## src/rtl/alu_cmd_issuer_if.sv

```systemverilog
// rtl/alu_cmd_issuer_if.sv - command, ALU and response bundle for alu_cmd_issuer
//
// Purpose: groups the three channels of the issuer into one bundle.
//   command channel  : cmd_valid/cmd_ready plus ld, op, rd, ra, rb, imm_en, imm
//   ALU bus          : alu_a, alu_b, alu_s out to the ALU; alu_f back from it
//   response channel : rsp_valid/rsp_ready plus rsp_data, rsp_rd
// Modports:
//   master : command source / response consumer / ALU side
//   slave  : the issuer itself
interface alu_cmd_issuer_if #(
  parameter int n  = 4,
  parameter int AW = 2
);
  logic          cmd_valid;
  logic          cmd_ready;
  logic          cmd_ld;
  logic [2:0]    cmd_op;
  logic [AW-1:0] cmd_rd;
  logic [AW-1:0] cmd_ra;
  logic [AW-1:0] cmd_rb;
  logic          cmd_imm_en;
  logic [n-1:0]  cmd_imm;

  logic [n-1:0]  alu_a;
  logic [n-1:0]  alu_b;
  logic [2:0]    alu_s;
  logic [n-1:0]  alu_f;

  logic          rsp_valid;
  logic          rsp_ready;
  logic [n-1:0]  rsp_data;
  logic [AW-1:0] rsp_rd;

  modport master (
    output cmd_valid, cmd_ld, cmd_op, cmd_rd, cmd_ra, cmd_rb, cmd_imm_en, cmd_imm,
    input  cmd_ready,
    input  alu_a, alu_b, alu_s,
    output alu_f,
    input  rsp_valid, rsp_data, rsp_rd,
    output rsp_ready
  );

  modport slave (
    input  cmd_valid, cmd_ld, cmd_op, cmd_rd, cmd_ra, cmd_rb, cmd_imm_en, cmd_imm,
    output cmd_ready,
    output alu_a, alu_b, alu_s,
    input  alu_f,
    output rsp_valid, rsp_data, rsp_rd,
    input  rsp_ready
  );
endinterface

```

## src/rtl/alu_cmd_issuer.sv

```systemverilog
// rtl/alu_cmd_issuer.sv - issues register-file operands to an external ALU and returns results
//
// Purpose: accepts one command at a time. A load writes cmd_imm straight into
//   the register file and responds next cycle. An ALU op latches operands from
//   the register file (or the immediate for B), holds them on the ALU bus for a
//   settle cycle, captures alu_f, writes it back and responds.
// Ports:
//   clk  : single clock, rising edge
//   rst  : synchronous, active-high reset; aborts any operation in flight
//   bus  : alu_cmd_issuer_if.slave - command in, ALU bus out, response out
// Parameters:
//   n    : data width (must match the ALU)
//   REGS : register-file depth, power of two
//   AW   : register address width, log2(REGS)
module alu_cmd_issuer #(
  parameter int n    = 4,
  parameter int REGS = 4,
  parameter int AW   = 2
) (
  input logic           clk,
  input logic           rst,
  alu_cmd_issuer_if.slave bus
);

  typedef enum logic [1:0] {
    IDLE    = 2'd0,
    ISSUE   = 2'd1,
    CAPTURE = 2'd2,
    RESP    = 2'd3
  } state_t;

  state_t        state_q, state_d;
  logic [n-1:0]  rf_q [REGS];
  logic [n-1:0]  rf_d [REGS];
  logic [n-1:0]  alu_a_q, alu_a_d;
  logic [n-1:0]  alu_b_q, alu_b_d;
  logic [2:0]    alu_s_q, alu_s_d;
  logic [AW-1:0] rd_q, rd_d;
  logic [n-1:0]  rsp_data_q, rsp_data_d;
  logic [AW-1:0] rsp_rd_q, rsp_rd_d;
  logic          cmd_ready;
  logic          rsp_valid;

  always_comb begin
    state_d    = state_q;
    rf_d       = rf_q;
    alu_a_d    = alu_a_q;
    alu_b_d    = alu_b_q;
    alu_s_d    = alu_s_q;
    rd_d       = rd_q;
    rsp_data_d = rsp_data_q;
    rsp_rd_d   = rsp_rd_q;
    cmd_ready  = 1'b0;
    rsp_valid  = 1'b0;

    case (state_q)
      IDLE: begin
        cmd_ready = 1'b1;
        if (bus.cmd_valid) begin
          if (bus.cmd_ld) begin
            rf_d[bus.cmd_rd] = bus.cmd_imm;
            rsp_data_d       = bus.cmd_imm;
            rsp_rd_d         = bus.cmd_rd;
            state_d          = RESP;
          end else begin
            // Operands come from rf_q, so a source equal to rd sees the
            // value from before this command's write-back.
            alu_a_d = rf_q[bus.cmd_ra];
            alu_b_d = bus.cmd_imm_en ? bus.cmd_imm : rf_q[bus.cmd_rb];
            alu_s_d = bus.cmd_op;
            rd_d    = bus.cmd_rd;
            state_d = ISSUE;
          end
        end
      end

      // Operands have just been registered; give the combinational ALU a
      // full cycle before sampling alu_f.
      ISSUE: begin
        state_d = CAPTURE;
      end

      CAPTURE: begin
        rf_d[rd_q] = bus.alu_f;
        rsp_data_d = bus.alu_f;
        rsp_rd_d   = rd_q;
        state_d    = RESP;
      end

      RESP: begin
        rsp_valid = 1'b1;
        if (bus.rsp_ready) begin
          state_d = IDLE;
        end
      end

      default: begin
        state_d = IDLE;
      end
    endcase
  end

  always_ff @(posedge clk) begin
    if (rst) begin
      state_q    <= IDLE;
      rf_q       <= '{default: '0};
      alu_a_q    <= '0;
      alu_b_q    <= '0;
      alu_s_q    <= '0;
      rd_q       <= '0;
      rsp_data_q <= '0;
      rsp_rd_q   <= '0;
    end else begin
      state_q    <= state_d;
      rf_q       <= rf_d;
      alu_a_q    <= alu_a_d;
      alu_b_q    <= alu_b_d;
      alu_s_q    <= alu_s_d;
      rd_q       <= rd_d;
      rsp_data_q <= rsp_data_d;
      rsp_rd_q   <= rsp_rd_d;
    end
  end

  assign bus.cmd_ready = cmd_ready;
  assign bus.rsp_valid = rsp_valid;
  assign bus.rsp_data  = rsp_data_q;
  assign bus.rsp_rd    = rsp_rd_q;
  assign bus.alu_a     = alu_a_q;
  assign bus.alu_b     = alu_b_q;
  assign bus.alu_s     = alu_s_q;

endmodule

```

## src/flat_wrapper.sv

```systemverilog
// flat-port wrapper written by rule: the top's interface ports become plain ports
module alu_cmd_issuer_flat 
#(
  parameter int n    = 4,
  parameter int REGS = 4,
  parameter int AW   = 2
)
  (clk, rst, bus_cmd_valid, bus_cmd_ld, bus_cmd_op, bus_cmd_rd, bus_cmd_ra, bus_cmd_rb, bus_cmd_imm_en, bus_cmd_imm, bus_cmd_ready, bus_alu_a, bus_alu_b, bus_alu_s, bus_alu_f, bus_rsp_valid, bus_rsp_data, bus_rsp_rd, bus_rsp_ready);
  alu_cmd_issuer_if #(.n(n), .AW(AW)) bus_i ();
  input logic clk;
  input logic rst;
  input wire logic [$bits(bus_i.cmd_valid)-1:0] bus_cmd_valid;
  input wire logic [$bits(bus_i.cmd_ld)-1:0] bus_cmd_ld;
  input wire logic [$bits(bus_i.cmd_op)-1:0] bus_cmd_op;
  input wire logic [$bits(bus_i.cmd_rd)-1:0] bus_cmd_rd;
  input wire logic [$bits(bus_i.cmd_ra)-1:0] bus_cmd_ra;
  input wire logic [$bits(bus_i.cmd_rb)-1:0] bus_cmd_rb;
  input wire logic [$bits(bus_i.cmd_imm_en)-1:0] bus_cmd_imm_en;
  input wire logic [$bits(bus_i.cmd_imm)-1:0] bus_cmd_imm;
  output wire logic [$bits(bus_i.cmd_ready)-1:0] bus_cmd_ready;
  output wire logic [$bits(bus_i.alu_a)-1:0] bus_alu_a;
  output wire logic [$bits(bus_i.alu_b)-1:0] bus_alu_b;
  output wire logic [$bits(bus_i.alu_s)-1:0] bus_alu_s;
  input wire logic [$bits(bus_i.alu_f)-1:0] bus_alu_f;
  output wire logic [$bits(bus_i.rsp_valid)-1:0] bus_rsp_valid;
  output wire logic [$bits(bus_i.rsp_data)-1:0] bus_rsp_data;
  output wire logic [$bits(bus_i.rsp_rd)-1:0] bus_rsp_rd;
  input wire logic [$bits(bus_i.rsp_ready)-1:0] bus_rsp_ready;
  assign bus_i.cmd_valid = bus_cmd_valid;
  assign bus_i.cmd_ld = bus_cmd_ld;
  assign bus_i.cmd_op = bus_cmd_op;
  assign bus_i.cmd_rd = bus_cmd_rd;
  assign bus_i.cmd_ra = bus_cmd_ra;
  assign bus_i.cmd_rb = bus_cmd_rb;
  assign bus_i.cmd_imm_en = bus_cmd_imm_en;
  assign bus_i.cmd_imm = bus_cmd_imm;
  assign bus_cmd_ready = bus_i.cmd_ready;
  assign bus_alu_a = bus_i.alu_a;
  assign bus_alu_b = bus_i.alu_b;
  assign bus_alu_s = bus_i.alu_s;
  assign bus_i.alu_f = bus_alu_f;
  assign bus_rsp_valid = bus_i.rsp_valid;
  assign bus_rsp_data = bus_i.rsp_data;
  assign bus_rsp_rd = bus_i.rsp_rd;
  assign bus_i.rsp_ready = bus_rsp_ready;
  alu_cmd_issuer #(.n(n), .REGS(REGS), .AW(AW)) u_core (.clk(clk), .rst(rst), .bus(bus_i));
endmodule
```

## config.mk

```make
export PLATFORM = ihp-sg13g2
export DESIGN_NAME = alu_cmd_issuer_flat
export DESIGN_NICKNAME = d
export VERILOG_FILES = /design/src/rtl/alu_cmd_issuer_if.sv /design/src/rtl/alu_cmd_issuer.sv /design/src/flat_wrapper.sv
export SDC_FILE = /design/constraint.sdc
export NUM_CORES = 1
export LEC_CHECK = 0
export BUFFER_PORTS_ARGS = -buffer_cell sg13g2_buf_2
export CORE_AREA = 20 20 113 116
export CTS_CLUSTER_SIZE = 5
export DETAILED_ROUTE_END_ITERATION = 16
export DIE_AREA = 0 0 133 136
export PLACE_DENSITY = 0.85
export SLEW_MARGIN = 25
export SYNTH_ARGS = -nofsm -noshare
export SYNTH_HDL_FRONTEND = slang
export SYNTH_SLANG_ARGS = --single-unit
export TNS_END_PERCENT = 1
```

## constraint.sdc

```tcl
create_clock -name clk -period 1.05 [get_ports clk]
set_input_delay 0 -clock clk [delete_from_list [all_inputs] [get_ports clk]]
set_output_delay 0 -clock clk [all_outputs]
set_load 0.05 [all_outputs]
```

==> results of run 1 <==
area by class of cell:
type                       count  area, um2
timing repair buffer          89        858
clock inverter                 3       16.3
tie                           37        269
multi-input combinational    193       2190
fill                         444       3060
inverter                      13       70.8
clock buffer                   9        131
sequential                    37       1820
routing by layer:
| layer | vias to the layer above | share of wire, % | wire [um] | global-route usage (%) |
|---|---|---|---|---|
| Metal1 | 1175 | - | - | - |
| Metal3 | 76 | 45 | 4110 | 11.1 |
| Metal4 | 2 | 3.5 | 326 | 0.0270 |
| Metal2 | 1009 | 52 | 4760 | 18.2 |
| Metal5 | - | 0 | 0 | 0 |
power breakdown:
part / switching [mW] / total (mW) / internal [mW]
sequential: 0.0389 / 2.06 / 2.02
combinational: 0.387 / 0.688 / 0.301
clock: 0.342 / 0.665 / 0.323
state kept, by name, summed over array words and instances, names as in the netlist:
register / cells
u_core.bus.rsp_data: 4
u_core.bus.alu_b: 4
u_core.rf_q: 16
u_core.bus.alu_s: 3
u_core.bus.alu_a: 4
u_core.rd_q: 2
u_core.state_q: 2
u_core.bus.rsp_rd: 2
placed cells by master (no fill, tap or decap):
cell	count
mux2_2	4
nand2_1	19
nor3_1	45
o21ai_1	1
nand3_1	8
dlygate4sd3_1	5
dfrbpq_2	2
buf_4	11
nor2b_2	1
or2_2	1
a221oi_1	5
nor2b_1	5
nor3_2	6
mux4_1	8
and2_1	4
nand2b_1	11
or2_1	2
buf_2	48
or3_1	1
nand2b_2	1
buf_8	4
inv_1	16
tiehi	37
and4_1	4
nor4_2	5
a21oi_1	30
dfrbpq_1	35
nor4_1	7
mux2_1	5
buf_1	30
nor2_2	1
nor2_1	19
metrics by stage:
step | cells | worst slack, ns | TNS (ns)
after floorplan | 299 | 0.0939 | 0
after global placement | 360 | 0.0250 | 0
after detailed placement | 360 | -0.0168 | -0.0280
after CTS | 379 | 0.00505 | 0
after global routing | 381 | -0.0678 | -0.254
final | 381 | 0.00938 | 0
repair_timing:
| item | in CTS | in global routing |
|---|---|---|
| gates resized for setup | 1 | 12 |
| pin swaps | 0 | 3 |
| setup endpoints to repair | 4 | 24 |
| hold endpoints to repair | 7 | 0 |
| setup buffers | 2 | 2 |
| hold buffers | 5 | 0 |
worst paths after layout:
kind,end,slack [ns],depth (start not counted)
setup / recovery,u_core.rf_q[12],0.009,6
hold / removal,u_core.state_q[1],0.02,3
setup reg to reg,u_core.rf_q[12],0.009,6
hold reg to reg,u_core.bus.alu_b[2],0.30,2
worst reg2reg max path, stage by stage, from the launching register on:
cell	delay, ns
dfrbpq_2	0.19
buf_2	0.09
nand2b_1	0.15
buf_2	0.14
nor3_1	0.16
nor4_2	0.06
nor3_1	0.10
kinds of logic (layout without fill, tap and decap cells):
family          count (synthesis)  count (layout)  synth area share [%]
compound gates                 36              36                  8.15
buf+inv                        32             114                  9.19
flops                          37              37                  41.7
mux                            17              17                  10.9
other cells                     1              37                 0.167
simple gates                  140             140                  29.9
==> flow_metrics.tcl, run 1 <==
set metrics [dict create \
    hold_viol 0 \
    detailed_place.area_um2 5010 \
    die_w_um 133 \
    rsz0062_at_grt "yes" \
    routed_wl_mm 9.19 \
    dp_hpwl_mm 7.37 \
    path_max_fanout 6 \
    syn_area_per_cell_um2 16.5 \
    yosysSeqAreaShare_pct 41.7 \
    fin_area_um2 5350 \
    slew_viol_final 0 \
    worstSetupEndpointType "flip-flop" \
    hold_class "input port to flip-flop" \
    final_nets 403 \
    syn_inst 263 \
    port_buffers 41 \
    cts_buffers 9 \
    yosysWarnings 1 \
    grt_overflow_total 0 \
    power.leakage_nw 217 \
    cp_top_family "simple AND/OR/NAND/NOR gates" \
    drv_cap 0 \
    core_region_area_um2 8400 \
    yosys.area.top_type_share_pct 41.7 \
    dominantRegCellSynth "dfrbpq_1" \
    synth.most_common_cell "nor3_1" \
    cp-start-kind "flip-flop" \
    cp_slowest_cell "dfrbpq_2" \
    clk_path_buf_depth 2 \
    floorplan.initialDensity_pct 51.7 \
    cts-htree-levels 3 \
    cp.buffers_inverters 2 \
    startpoint "u_core.state_q[1]" \
    max_freq_mhz 961 \
    postLayoutCoreUtil_pct 63.6 \
    skew_ns 0.00948 \
    netlist_area_um2 4340 \
    root_buffer "buf_4" \
    cts_tree "built" \
    num_rows 24 \
    fin_crit_sh_pct 99.1 \
    synthTopCellsByCount "nor3_1 (46), dfrbpq_1 (37), a21oi_1 (30)" \
    ys_ff_latch 37 \
    run_status "finished, final reports clean" \
    hp-start "bus_cmd_ld" \
    num_vias 2262 \
    avgRoutedWirePerCell_um 24.1 \
    hold_slack_ns 0.0179 \
    rr_startpoint "u_core.state_q[1]" \
    dieArea_um2 18100 \
    crit_arrival_ns 1.12 \
    critPathKind "flip-flop to flip-flop" \
    grt_pass1_vias 2236 \
    grt_pass1_wl_mm 14.1 \
    num_io_pins 42 \
    finalPower_mw 3.42 \
    period_minus_slack_ns 1.04 \
    clk_pin_slew_ns 0.04 \
    drive_gt1_share_pct 22.0 \
    die_h_um 136 \
    initialDrtViolationCount 117 \
    drc 0 \
    clock-sinks 37 \
    synthToLayoutAreaGrowth_pct 23.2 \
    dr.pass1.iters 4 \
    finalSetupViolations 0 \
    viasPerCell 5.94 \
    antenna_found_initial 0 \
    p_per_area_nw_per_um2 639 \
    vdd_drop_max_v 0.00608 \
    slew_headroom_pct 92.7 \
    synth_area_leaders "dfrbpq_1 (42%), nor3_1 (9.6%), mux4_1 (7.0%)" \
    critical_path_required_ns 1.13 \
    critical_path.cell_chain "buf_2 > nand2b_1 > buf_2 > nor3_1 > nor4_2 > nor3_1" \
    ant_nets 0 \
    worst_pin_slew_ns 0.183 \
    routabilityCongestion 0.511 \
    slowest_delay_ns 0.19 \
    grt_max_degree 9 \
    drv_fanout 0 \
    ys_types 30 \
    synth_area_leader_cell "dfrbpq_1" \
    antenna_cells 0 \
    clk_latency_ns 0.23 \
    nWellTaps 0 \
    grt_use_total_pct 7.07 \
]
(Power assumes the default switching activity.)
==> inputs of run 2 (changes only) <==
CORE_AREA = 20 20 105 125   (was 20 20 113 116)
DIE_AREA = 0 0 125 145   (was 0 0 133 136)
==> flow_metrics.tcl, run 2 (synthesis gave the netlist of run 1 again) <==
set metrics [dict create \
    hold_class "input port to flip-flop" \
    skew_ns 0.00422 \
    cp_slowest_cell "mux2_2" \
    fin_area_um2 5410 \
    rrSetupSlack_ns 0.003 \
    grt_pass1_vias 2167 \
    routed_wl_mm 9.08 \
    run_status "finished, final reports clean" \
    grt_max_degree 9 \
    viasPerCell 5.97 \
    port_buffers 41 \
    die_w_um 125 \
    hold_end "u_core.bus.alu_b[0]" \
    final_cells 377 \
    antenna_cells 0 \
    critPathKind "flip-flop to flip-flop" \
    num_rows 27 \
    slew_viol_final 0 \
    use_metal3_pct 8.93 \
    grt-busiest-layer "Metal2" \
    drive_gt1_share_pct 26.0 \
    final_cell_mix "buf_2 (57), nor3_1 (44), tiehi (37)" \
    rr_worst_depth 5 \
    rsz0062_at_grt "yes" \
    p_per_area_nw_per_um2 630 \
    rr_startpoint "u_core.state_q[1]" \
    dr.pass1.iters 4 \
    setup_slack_ns 0.00345 \
    drv_fanout 0 \
    period_minus_slack_ns 1.05 \
    crit_arrival_ns 1.14 \
    max_freq_mhz 956 \
    worstSetupEndpointType "flip-flop" \
    nWellTaps 0 \
    worst_pin_slew_ns 0.190 \
    routabilityCongestion 0.516 \
    finalSetupTns_ns 0 \
    hold_path_depth 3 \
    postLayoutCoreUtil_pct 62.7 \
    grtUsagemetal2_pct 18.9 \
    power.leakage_nw 232 \
    hold_viol 0 \
    cts_buffers 9 \
    clk_pin_slew_ns 0.04 \
    reg2reg_to "u_core.rf_q[0]" \
    floorplan.initialDensity_pct 50.4 \
    layout_commonest_cell "buf_2" \
    path_max_fanout 8 \
    dieArea_um2 18100 \
    critical_path.cell_chain "nor2b_2 > buf_2 > mux2_2 > and4_1 > nor3_2" \
    cp.buffers_inverters 1 \
    clock-sinks 37 \
    finalPower_mw 3.41 \
    num_vias 2250 \
    clk_latency_ns 0.23 \
    grt_use_total_pct 6.70 \
    core_region_area_um2 8620 \
    hold_slack_ns 0.0286 \
    initialDrtViolationCount 130 \
    detailed_place.area_um2 4980 \
    dp_hpwl_mm 7.06 \
    num_io_pins 42 \
    critical_path_required_ns 1.14 \
    largest_reg_flops 16 \
    slowest_delay_ns 0.23 \
    cp_top_family "simple AND/OR/NAND/NOR gates" \
    antenna_found_initial 0 \
    drc 0 \
    die_h_um 145 \
    root_buffer "buf_4" \
    hp-start "bus_cmd_imm[0]" \
    clk_path_buf_depth 2 \
    slew_headroom_pct 92.4 \
    cp-start-kind "flip-flop" \
    avgRoutedWirePerCell_um 24.1 \
    cts_tree "built" \
    dp_slack_ns 0.00192 \
    vdd_drop_max_v 0.00919 \
    synthToLayoutAreaGrowth_pct 24.5 \
    drv_cap 0 \
    fin_crit_sh_pct 99.7 \
    metal4_usage_pct 0.204 \
    cts-htree-levels 3 \
    ant_nets 0 \
    final_nets 399 \
    finalSetupViolations 0 \
    largest-register "u_core.rf_q" \
    grt_overflow_total 0 \
    dp_cells 357 \
    grt_pass1_wl_mm 13.8 \
]
## run 2: worst reg2reg max path: cells and delay by family (launching register included)
kind | cells | stage delay, ns
muxes | 1 | 0.23
DFF | 1 | 0.18
and+or+nand+nor | 3 | 0.36
buffers and inverters | 1 | 0.14
## run 2: timing repair
action / CTS / global route
hold buffers: 6 / 0
hold endpoints to repair: 7 / 0
setup buffers: 0 / 2
pin swaps: 1 / 4
gates resized for setup: 3 / 22
endpoints found under the setup margin: 3 / 29
## run 2: area by class of cell
cell class / count / area (um2)
clock buffer: 9 / 131
clock inverter: 3 / 16.3
fill: 431 / 3220
inverter: 13 / 70.8
multi-input combinational: 193 / 2230
sequential: 37 / 1810
tie: 37 / 269
timing repair buffer: 85 / 871
## run 2: how the worst max path moves through the flow
stage / start / end / slack, ns / cells past startpoint
finish: u_core.state_q[1] / u_core.rf_q[0] / 0.003 / 5
CTS: u_core.state_q[1] / u_core.rf_q[15] / 0.004 / 6
global placement: u_core.state_q[1] / u_core.rf_q[7] / 0.03 / 6
floorplan: u_core.state_q[1] / u_core.rf_q[5] / 0.09 / 6
detailed placement: u_core.state_q[1] / u_core.bus.alu_b[1] / 0.002 / 6
global route: u_core.state_q[0] / u_core.rf_q[4] / -0.07 / 6
## run 2: power by group
part           internal (mW)  total (mW)  switching, mW
sequential              2.02        2.06         0.0396
clock                  0.322       0.648          0.326
combinational          0.308       0.695          0.387
## run 2: routing by layer
layer / vias to the layer above / wire, um
Metal5: - / 0
Metal2: 985 / 4920
Metal4: 0 / 651
Metal1: 1169 / -
Metal3: 96 / 3510
==> inputs of run 3 (changes only) <==
GPL_TIMING_DRIVEN = 0   (was unset)
==> flow_metrics.tcl, run 3 (synthesis gave the netlist of run 1 again) <==
set metrics [dict create \
    critical_path_required_ns 1.13 \
    clock-sinks 37 \
    routabilityCongestion 0.522 \
    power.leakage_nw 215 \
    hold_class "input port to flip-flop" \
    core_region_area_um2 8620 \
    clk_latency_ns 0.23 \
    reg2reg_to "u_core.bus.alu_b[3]" \
    ant_nets 0 \
    slew_viol_final 0 \
    path_max_fanout 7 \
    rrSetupSlack_ns -0.05 \
    slew_headroom_pct 91.6 \
    grt_pass1_wl_mm 16.6 \
    detailed_place.area_um2 5120 \
    violations "setup timing" \
    nWellTaps 0 \
    fin_crit_sh_pct 105 \
    hold_path_depth 3 \
    num_io_pins 42 \
    cts_tree "built" \
    final_cell_mix "buf_2 (50), tiehi (37), dfrbpq_1 (35)" \
    worstSetupEndpointType "flip-flop" \
    period_minus_slack_ns 1.10 \
    clk_pin_slew_ns 0.04 \
    grt_pass1_vias 2424 \
    avgRoutedWirePerCell_um 28.4 \
    num_vias 2541 \
    floorplan.initialDensity_pct 50.4 \
    antenna_found_initial 0 \
    grt_overflow_total 0 \
    initialDrtViolationCount 189 \
    dp_hpwl_mm 7.95 \
    finalSetupTns_ns -0.646 \
    crit_arrival_ns 1.19 \
    rsz0062_at_grt "yes" \
    die_h_um 145 \
    power.net_switching_mw 0.827 \
    hold_end "u_core.bus.alu_b[0]" \
    run_status "finished with violations" \
    cts_buffers 9 \
    pwr-share-seq_pct 57.5 \
    p_comb_share_pct 24.3 \
    dieArea_um2 18100 \
    port_buffers 40 \
    netSwitchingFraction_pct 23.1 \
    clkPwrFrac_pct 18.2 \
    largest_reg_flops 16 \
    vdd_drop_max_v 0.00352 \
    antenna_cells 0 \
    rr_worst_depth 7 \
    drive_gt1_share_pct 32.3 \
    skew_ns 0.00572 \
    max_freq_mhz 906 \
    grt_use_total_pct 8.31 \
    setup_slack_ns -0.0532 \
    p_per_area_nw_per_um2 606 \
    root_buffer "buf_4" \
    hp-start "bus_cmd_imm[0]" \
    worst_pin_slew_ns 0.211 \
    postLayoutCoreUtil_pct 68.6 \
    routed_wl_mm 11.1 \
    layout_commonest_cell "buf_2" \
    drv_fanout 0 \
    num_rows 27 \
    cp-start-kind "flip-flop" \
    die_w_um 125 \
    drc 0 \
    clk_path_buf_depth 2 \
    fin_area_um2 5910 \
    cts-htree-levels 3 \
    intPower_mw 2.75 \
    hold_viol 0 \
    dr.pass1.iters 5 \
    synthToLayoutAreaGrowth_pct 36.1 \
    finalSetupViolations 21 \
    viasPerCell 6.52 \
    rr_startpoint "u_core.state_q[0]" \
    critPathKind "flip-flop to flip-flop" \
    drv_cap 0 \
    final_nets 412 \
    largest-register "u_core.rf_q" \
    grt_max_degree 9 \
]
[run 3: changes by cell type in the layout (fill, tap and decap cells not counted), sizes merged]
cell,change
buf,+12
dlygate4sd3,+1
[run 3: cell type report]
| cell class | count | area [um2] |
|---|---|---|
| sequential | 37 | 1820 |
| multi-input combinational | 193 | 2370 |
| inverter | 13 | 70.8 |
| tie | 37 | 269 |
| fill | 375 | 2710 |
| buffer | 16 | 254 |
| clock inverter | 3 | 16.3 |
| timing repair buffer | 82 | 987 |
| clock buffer | 9 | 131 |
[run 3: how the worst max path moves through the flow]
stage,slack (ns),to,startpoint
after floorplan,0.09,u_core.rf_q[5],u_core.state_q[1]
after global placement,-0.04,u_core.rf_q[11],u_core.state_q[1]
after detailed placement,-0.57,u_core.rf_q[15],u_core.state_q[1]
after CTS,-0.04,u_core.rf_q[15],u_core.state_q[1]
after global routing,-0.11,u_core.bus.alu_b[3],u_core.state_q[0]
final,-0.05,u_core.bus.alu_b[3],u_core.state_q[0]
[run 3: power by group through the flow]
stage / sequential, mW / clock, mW / combinational, mW
6_report: 2.06 / 0.651 / 0.871
4_1_cts: 2.06 / 0.664 / 0.806
2_1_floorplan: 2.14 / 0 / 0.411
5_1_grt: 2.06 / 0.723 / 0.919
3_3_place_gp: 2.08 / 0 / 0.643
3_5_place_dp: 2.08 / 0 / 0.691
[run 3: routing by layer]
| layer | part of all wire, % | vias up | wire length (um) | GRT usage [%] |
|---|---|---|---|---|
| Metal1 | - | 1200 | - | - |
| Metal2 | 52 | 1160 | 5710 | 23.1 |
| Metal3 | 37 | 176 | 4120 | 10.9 |
| Metal4 | 11 | 5 | 1210 | 0.869 |
| Metal5 | 0.24 | - | 26 | 0 |
[run 3: what timing repair did]
action	CTS	global route
gates resized for setup	60	21
setup endpoints to repair	35	34
cloned	0	0
hold buffers	7	0
setup buffers	10	4
hold endpoints to repair	7	0
pin swaps	14	9
[run 3: stage by stage]
stage	hold slack, ns	power [mW]	instances	setup WS, ns
after floorplan	0.106	2.55	299	0.0939
after global placement	0.172	2.72	339	-0.0378
after detailed placement	0.159	2.77	360	-0.574
after CTS	0.0108	3.53	386	-0.0449
after global routing	0.0155	3.71	390	-0.112
final	0.0252	3.58	390	-0.0532
[run 3: critical path, cell delays in order, from the launching register on]
cell	delay, ns
dfrbpq_2	0.20
buf_8	0.08
nand2b_2	0.10
or3_1	0.16
buf_8	0.09
buf_16	0.07
buf_1	0.10
a221oi_1	0.16
